`src/rtl/fastdac_rng_wr_arbiter.sv`:
```
// Single write-port owner for the DAC1 RNG DPRAM: serialises host register writes and an
// AXI-stream RNG feed (WORDS words per beat) into a circular address ring.
module fastdac_rng_wr_arbiter #(
  parameter int unsigned ADDR_W = 12,
  parameter int unsigned DATA_W = 32,
  parameter int unsigned WORDS  = 4
) (
  input  logic                    tx_core_clk,
  input  logic                    tx_core_reset,
  input  logic                    host_wen_i,
  input  logic [ADDR_W-1:0]       host_addr_i,
  input  logic [DATA_W-1:0]       host_din_i,
  output logic                    host_busy_o,
  output logic                    host_drop_o,
  input  logic                    stream_en_i,
  input  logic                    ptr_rst_i,
  input  logic [ADDR_W-1:0]       max_addr_i,
  input  logic [WORDS*DATA_W-1:0] s_axis_tdata,
  input  logic                    s_axis_tvalid,
  output logic                    s_axis_tready,
  output logic                    fastdac_rng_wen_int,
  output logic [ADDR_W-1:0]       fastdac_rng_addr_int,
  output logic [DATA_W-1:0]       fastdac_rng_din_int,
  output logic                    wrap_o,
  output logic [31:0]             words_written_o
);

  localparam int unsigned CntW = (WORDS > 1) ? $clog2(WORDS) : 1;

  typedef enum logic [1:0] {StIdle, StUnpack, StHost} state_e;

  state_e            state;
  logic [CntW-1:0]   cnt;
  logic [DATA_W-1:0] beat_words [WORDS];
  logic              hold_valid;
  logic [ADDR_W-1:0] hold_addr;
  logic [DATA_W-1:0] hold_din;
  logic              drop;
  logic [ADDR_W-1:0] wr_ptr;

  logic              last_word;
  logic              accept;
  logic              host_issue;
  logic              stream_issue;
  logic              ptr_at_end;
  logic [CntW-1:0]   nxt_idx;
  logic [DATA_W-1:0] stream_word;

  // cnt is the index of the word currently on the write port, so the next word is cnt+1.
  assign last_word    = (state == StUnpack) && (cnt == CntW'(WORDS - 1));
  assign s_axis_tready = ~tx_core_reset & stream_en_i & ~hold_valid &
                         ((state == StIdle) | last_word);
  assign accept       = s_axis_tvalid & s_axis_tready;
  assign host_issue   = hold_valid & ((state == StIdle) | last_word);
  assign stream_issue = accept | ((state == StUnpack) & ~last_word);
  assign nxt_idx      = cnt + 1'b1;
  assign stream_word  = accept ? s_axis_tdata[DATA_W-1:0] : beat_words[nxt_idx];
  // All-ones also wraps so a ring shrunk below the live pointer still comes back to 0.
  assign ptr_at_end   = (wr_ptr == max_addr_i) || (&wr_ptr);

  assign host_busy_o  = hold_valid;
  assign host_drop_o  = drop;

  always_ff @(posedge tx_core_clk) begin
    if (tx_core_reset) begin
      state                <= StIdle;
      cnt                  <= '0;
      hold_valid           <= 1'b0;
      hold_addr            <= '0;
      hold_din             <= '0;
      drop                 <= 1'b0;
      wr_ptr               <= '0;
      fastdac_rng_wen_int  <= 1'b0;
      fastdac_rng_addr_int <= '0;
      fastdac_rng_din_int  <= '0;
      wrap_o               <= 1'b0;
      words_written_o      <= '0;
    end else begin
      fastdac_rng_wen_int <= 1'b0;
      wrap_o              <= 1'b0;

      if (host_issue) begin
        fastdac_rng_wen_int  <= 1'b1;
        fastdac_rng_addr_int <= hold_addr;
        fastdac_rng_din_int  <= hold_din;
      end else if (stream_issue) begin
        fastdac_rng_wen_int  <= 1'b1;
        fastdac_rng_addr_int <= wr_ptr;
        fastdac_rng_din_int  <= stream_word;
        wrap_o               <= ptr_at_end & ~ptr_rst_i;
        words_written_o      <= words_written_o + 32'd1;
      end

      if (ptr_rst_i) begin
        wr_ptr <= '0;
      end else if (stream_issue) begin
        wr_ptr <= ptr_at_end ? '0 : wr_ptr + 1'b1;
      end

      // A strobe in the same cycle the held word issues refills the register.
      if (host_wen_i && (!hold_valid || host_issue)) begin
        hold_valid <= 1'b1;
        hold_addr  <= host_addr_i;
        hold_din   <= host_din_i;
      end else if (host_issue) begin
        hold_valid <= 1'b0;
      end
      if (host_wen_i && hold_valid && !host_issue) begin
        drop <= 1'b1;
      end

      if (accept) begin
        for (int k = 0; k < WORDS; k++) begin
          beat_words[k] <= s_axis_tdata[k*DATA_W +: DATA_W];
        end
      end

      unique case (state)
        StIdle: begin
          if (host_issue) begin
            state <= StHost;
          end else if (accept) begin
            state <= StUnpack;
            cnt   <= '0;
          end
        end
        StUnpack: begin
          if (last_word) begin
            if (host_issue) begin
              state <= StHost;
            end else if (accept) begin
              cnt <= '0;
            end else begin
              state <= StIdle;
            end
          end else begin
            cnt <= cnt + 1'b1;
          end
        end
        StHost:  state <= StIdle;
        default: state <= StIdle;
      endcase
    end
  end

endmodule

```
`config.mk`:
```
export PLATFORM = asap7
export DESIGN_NAME = fastdac_rng_wr_arbiter
export DESIGN_NICKNAME = d
export VERILOG_FILES = /design/src/rtl/fastdac_rng_wr_arbiter.sv
export SDC_FILE = /design/constraint.sdc
export NUM_CORES = 1
export LEC_CHECK = 0
export BUFFER_PORTS_ARGS = -buffer_cell BUFx2_ASAP7_75t_R
export CELL_PAD_IN_SITES_DETAIL_PLACEMENT = 1
export CELL_PAD_IN_SITES_GLOBAL_PLACEMENT = 1
export CORE_UTILIZATION = 47
export CORNER = WC
export CTS_CLUSTER_DIAMETER = 5
export DETAILED_ROUTE_END_ITERATION = 8
export PLACE_DENSITY = 0.94
export SETUP_SLACK_MARGIN = 50.0
export SLEW_MARGIN = 15
export SYNTH_ARGS = -nofsm -noshare
export SYNTH_HDL_FRONTEND = slang
export SYNTH_SLANG_ARGS = --single-unit
export TNS_END_PERCENT = 50
```
`constraint.sdc`:
```
# times in ps, capacitances in fF
create_clock -name tx_core_clk -period 620 [get_ports tx_core_clk]
set_input_delay 124 -clock tx_core_clk [delete_from_list [all_inputs] [get_ports tx_core_clk]]
set_output_delay 124 -clock tx_core_clk [all_outputs]
set_load 5 [all_outputs]
```
* Word level (Yosys, flattened, before mapping) *
Memory sizes are Yosys's and may differ from the RTL's.
Cells that the tools add are included.

word-level totals
  flip-flop bits (word level) = 140
  bits in latches = 0
  RAM bits = 128
  bits in read-only memories = 0
  input bits = 190
  word-level logic and storage cells = 77
  memories kept = 1

memory list
  memory      words  bits a word  rd ports  clocked after memory_dff  wr ports  line  RTL
  beat_words  4      32           1         0                         4         34    logic [DATA_W-1:0] beat_words [WORDS];

operators by class
  add/sub/neg operators = 3
  $mul = 0
  div/mod/pow operators = 0
  $lt $le $gt $ge = 0
  eq/ne operators = 6
  shift operators = 0
  mux-type cells = 23
  bitwise logic cells = 15
  reduce and logical (&&, ||, !) cells = 17

operators by type and width
  cell                   number
  $mux 32                3
  $mux 12                3
  $add 32x1->32 const B  1
  $mux 2                 8
  $add 12x1->12 const B  1
  $eq 12x12->1           1
  $reduce_and 12->1      1
  $pmux 2 s2             2
  $and 1x1->1            7
  $mux 1                 7
  $ne 3x3->1 const B     2
  $not 1->1              6
  $reduce_bool 2->1      3
  $logic_and 1x1->1      4
  $reduce_and 3->1       1
  $reduce_or 3->1        1
  $add 2x1->2 const B    1
  $eq 2x1->1 const B     1
  $eq 2x2->1 const B     1
  $logic_not 1->1        2
  $logic_not 2->1        1
  $logic_or 1x1->1       2
  $ne 2x2->1 const B     1
  $or 1x1->1             2
  2 further kinds        2

* Logic depth before layout (Yosys ltp) *
  depth after elaboration = 9
  depth in mapped cells = 9

* Worst setup path before layout *
OpenSTA, ideal clock, no wires.

  path type = input to register
  start = in tx_core_reset
  end = reg words_written_o[19]
  data arrival time = 445.6 ps
  data required time = 591.7 ps
  slack = 146.1 ps
  cell stages on the path = 8
  path buffers = 3
  path through = BUFx3 -> INVx4 -> AO32x1 -> BUFx3 -> AND3x2 -> BUFx3 -> AND4x1 -> OA21x2

on the way
  cells in the longest elaborated chain, start to end = 7

RTL lines
  element                     line  RTL
  start: declaration          9     input logic tx_core_reset,
  $not 1->1                   51    assign s_axis_tready = ~tx_core_reset & stream_en_i & ~hold_valid &
  $and 1x1->1 (3 in a row)    51
  $and 1x1->1                 53    assign accept = s_axis_tvalid & s_axis_tready;
  $or 1x1->1                  55    assign stream_issue = accept | ((state == StUnpack) & ~last_word);
  $reduce_and 2->1 (no line)  -
  end signal: assignment      91    words_written_o <= words_written_o + 32'd1;
  end: declaration            25    output logic [31:0] words_written_o

Parallel ways exist; a longest one is shown, timed or not.
A chain may end at the register's enable or synchronous reset.

==> summary.txt <==
Outcome
  • Result of the run: complete, no violations

Timing
  • Fin. Hold Viols: 0
  • Rel. slew slack: 0.202
  • Setup clock skew after layout: 10.6 ps
  • Setup repair after global routing missed its margin: no
  • Time the worst path needs with I/O delays and setup: 545 ps
  • Maximum frequency from static timing analysis: 1830 MHz
  • Transition time of the tightest slew-check pin: around 260 ps
  • Post-Route Setup TNS: 0 ps
  • Final setup vio count: 0
  • Final-report max-slew violation count: 0
  • Final Cycle Share: 0.879

Die
  • Horiz. Die Dim: 20.9 um
  • Die Footprint: between 400 and 500 sq um
  • Die height: ~21 um
  • Placeable core area: 350 sq um
  • Starting utilization of the core area: 0.477
  • Number of ports placed on the die boundary: 271
  • Standard-cell row count: 69

Yosys
  • Share of the synthesized area in the top cell type: 0.412
  • Sequential area share after synthesis: 0.412
  • Number of instances in the synthesized netlist: 1265
  • Cell taking the most area after synthesis: DFFHQNx1_ASAP7_75t_R
  • Number of distinct library cells after synthesis: 39
  • Per-instance average area after synthesis: 0.132 sq um
  • Top area cells in the synthesized netlist: DFFHQNx1_ASAP7_75t_R 41%, NOR2x1_ASAP7_75t_R 8.0%, NAND2x1_ASAP7_75t_R 6.9%
  • Mapped Nets: 1455
  • Library cell with the highest instance count after synthesis: DFFHQNx1_ASAP7_75t_R
  • Commonest cells post-synth: 236 x DFFHQNx1_ASAP7_75t_R, 152 x NOR2x1_ASAP7_75t_R, 132 x NAND2x1_ASAP7_75t_R, 121 x BUFx2_ASAP7_75t_R, 112 x AO21x1_ASAP7_75t_R
  • Top_reg_cell synth: DFFHQNx1_ASAP7_75t_R
  • Share of synthesized flip-flops with an asynchronous set or reset: 0
  • Count of yosys warnings during synthesis: 1
  • Number of synthesized register bits: 236
  • Netlist area before placement: 167 sq um

Power
  • Worst vdd rail ir drop: 0.00156 V
  • Leakage power: between 2000 and 2500 nW
  • Areal power density over the cells: 5470 mW/mm^2

Place
  • Port bufs: 270
  • Weighted congestion at the end of routability-driven global placement: roughly 0.57
  • DP Wirelength: 2940 um
  • Cell count after placement: 1534

Global routing
  • Largest net degree at the start of global routing: 89
  • Via count of the first global-routing pass: 11.8k
  • GR Overflow Total: 0
  • Global-route usage over all layers: 0.113
  • Wire length of the first global-routing pass: roughly 6300 um

Clocking
  • Number of CTS-inserted buffers: 39
  • TritonCTS Sinks: 236
  • Worst-skew pair later-pin latency: between 100 and 150 ps
  • TritonCTS clock tree: built
  • Clock Tree Buf Depth: 3
  • Root Buffer: BUFx4_ASAP7_75t_R
  • Cells resized by post-CTS repair: 0
  • Clock edge transition at the registers on the reported setup and hold paths: 21 ps
  • Number of H-tree levels: 2
  • Number of hold buffers added after cts: 0

Worst setup path
  • Critical Path Fanout Max: 50
  • Most frequent CP cell: NOR2x1_ASAP7_75t_R
  • Critical path endpoint category: flop
  • List of cells traversed by the critical path: NOR2x1 > OA21x2 > BUFx2 > AND4x1 > BUFx5 > BUFx6f > NOR2x1 > AO21x1
  • Worst EP arrival: a little under 700 ps
  • Crit path launch type: flop
  • Critical path's largest stage delay: 120 ps
  • FF-to-FF Start: cnt[0]
  • Category of the critical setup timing path: flop to flop
  • Worst flop-to-flop path endpoint: beat_words[1][18]
  • Depth of the most critical reg-to-reg path: 8
  • Required time of the critical path: approximately 750 ps
  • Register-to-Register Setup Slack: 75 ps
  • Cell type of the slowest stage on the worst timing path: DFFHQNx3_ASAP7_75t_R

Detailed routing
  • Count of unresolved DRC violations after routing: 0
  • Total number of vias: 12.0k
  • Routed len/inst: 2.56 um
  • Average vias per placed instance: 7.46
  • Final WL: slightly above 4000 um
  • Detailed Routing Iterations Pass 1: 4
  • Antenna-violating nets left: 0
  • DRC violation total after the first TritonRoute iteration: 327

Hold path
  • Hold path cells: 2
  • End point of the most critical hold path: beat_words[1][30]
  • Worst min-delay path startpoint: s_axis_tdata[62]
  • Hold WC Path Type: input port to flop

Layout
  • Area growth from synthesis to final layout: 14.3%
  • Area used by sequential logic in the layout: approximately 70 sq um
  • Fraction of layout cells with a size suffix above 1: 0.393
  • # nets final: 1630
  • Antenna cells: 0
  • Post-route core utilization: 0.546
  • Fill count: 2358
  • Multi-input combinational cell area: between 80 and 90 sq um
  • Finished Layout Cells: 1605

Run
  • Max-cap violations: 0
power breakdown:
part | switching (mW) | internal [mW] | total (mW)
sequential | 0.0379 | 0.431 | 0.470
clock | 0.152 | 0.240 | 0.392
combinational | 0.0840 | 0.0991 | 0.185
total | 0.274 | 0.770 | 1.05
critical path, delay by kind of cell (launching register included):
family | cells | cell delay, ps
flops | 1 | 120
buf+inv | 3 | 183
compound gates | 2 | 80
simple gates | 3 | 131
final cells by class:
| cell class | count | share of cell area |
|---|---|---|
| Inverter | 98 | 0.0229 |
| Tap cell | 138 | 0.0211 |
| Clock buffer | 55 | 0.0494 |
| Timing Repair Buffer | 298 | 0.118 |
| Clock inverter | 13 | 0.00740 |
| Sequential cell | 236 | 0.360 |
| Multi-Input combinational cell | 767 | 0.421 |
layer usage:
layer,share of wire,wire (um),global-route usage
M2,0.38,1570,0.257
M3,0.46,1910,0.219
M4,0.11,436,0.0405
M5,0.049,200,0.0386
M6,0,0,0
M7,0,0,0
what timing repair did:
item	in CTS	in global routing
setup buffers	1	0
setup endpoints to repair	1	0
endpoints found under the hold margin	0	0
cells in the final DEF, fill, tap and decap left out, types with 8 or more instances in the layout:
master                instances
OAI21x1_ASAP7_75t_R           9
AND3x1_ASAP7_75t_R           30
OR4x1_ASAP7_75t_R             9
INVx1_ASAP7_75t_R            95
XOR2x2_ASAP7_75t_R           12
OR3x1_ASAP7_75t_R            17
AO21x1_ASAP7_75t_R          112
AND2x2_ASAP7_75t_R           23
AOI221x1_ASAP7_75t_R          8
OA21x2_ASAP7_75t_R           36
AOI22x1_ASAP7_75t_R           8
XNOR2x2_ASAP7_75t_R          17
AND4x1_ASAP7_75t_R           16
DFFHQNx1_ASAP7_75t_R        233
BUFx8_ASAP7_75t_R            36
AO222x2_ASAP7_75t_R          22
NOR2x1_ASAP7_75t_R          152
OR2x2_ASAP7_75t_R            10
BUFx2_ASAP7_75t_R           288
NOR3x1_ASAP7_75t_R            9
AND5x1_ASAP7_75t_R           13
AO32x1_ASAP7_75t_R           36
OA211x2_ASAP7_75t_R          64
OA31x2_ASAP7_75t_R           12
NAND2x1_ASAP7_75t_R         132
flip-flops by register name, summed over array words and instances (netlist names):
register and flops:
cnt 2, host_busy_o 1, wrap_o 1, hold_addr 12, host_drop_o 1, state 2, fastdac_rng_din_int 32, words_written_o 32
hold_din 32, wr_ptr 12, beat_words 96, fastdac_rng_wen_int 1, fastdac_rng_addr_int 12
how the worst max path moves through the flow:
stage	startpoint	end	slack, ps	cells past startpoint
global route	cnt[0]	s_axis_tready	55	4
CTS	cnt[0]	s_axis_tready	72	4
finish	cnt[0]	beat_words[1][18]	75	8
floorplan	tx_core_reset	words_written_o[19]	146	8
detailed placement	tx_core_reset	wr_ptr[6]	60	7
global placement	tx_core_reset	beat_words[1][29]	68	8
per-stage QoR:
stage | cell area (sq um) | hold slack, ps | power, mW | worst slack, ps
after floorplan | 167 | 84.5 | 0.630 | 146
final | 191 | 14.7 | 1.05 | 74.7
after detailed placement | 180 | 90.8 | 0.663 | 60.4
after global placement | 180 | 87.0 | 0.659 | 68.4
after global routing | 191 | 0.719 | 1.08 | 54.8
after CTS | 191 | 7.11 | 1.05 | 72.2
cells by family after synthesis:
logic type	share of synthesized area
AND/OR/NAND/NOR	0.229
AO/OA/AOI/OAI	0.225
buffers and inverters	0.107
flip-flops	0.412
XOR/XNOR	0.0278
Power figures use the tool's default switching activity.
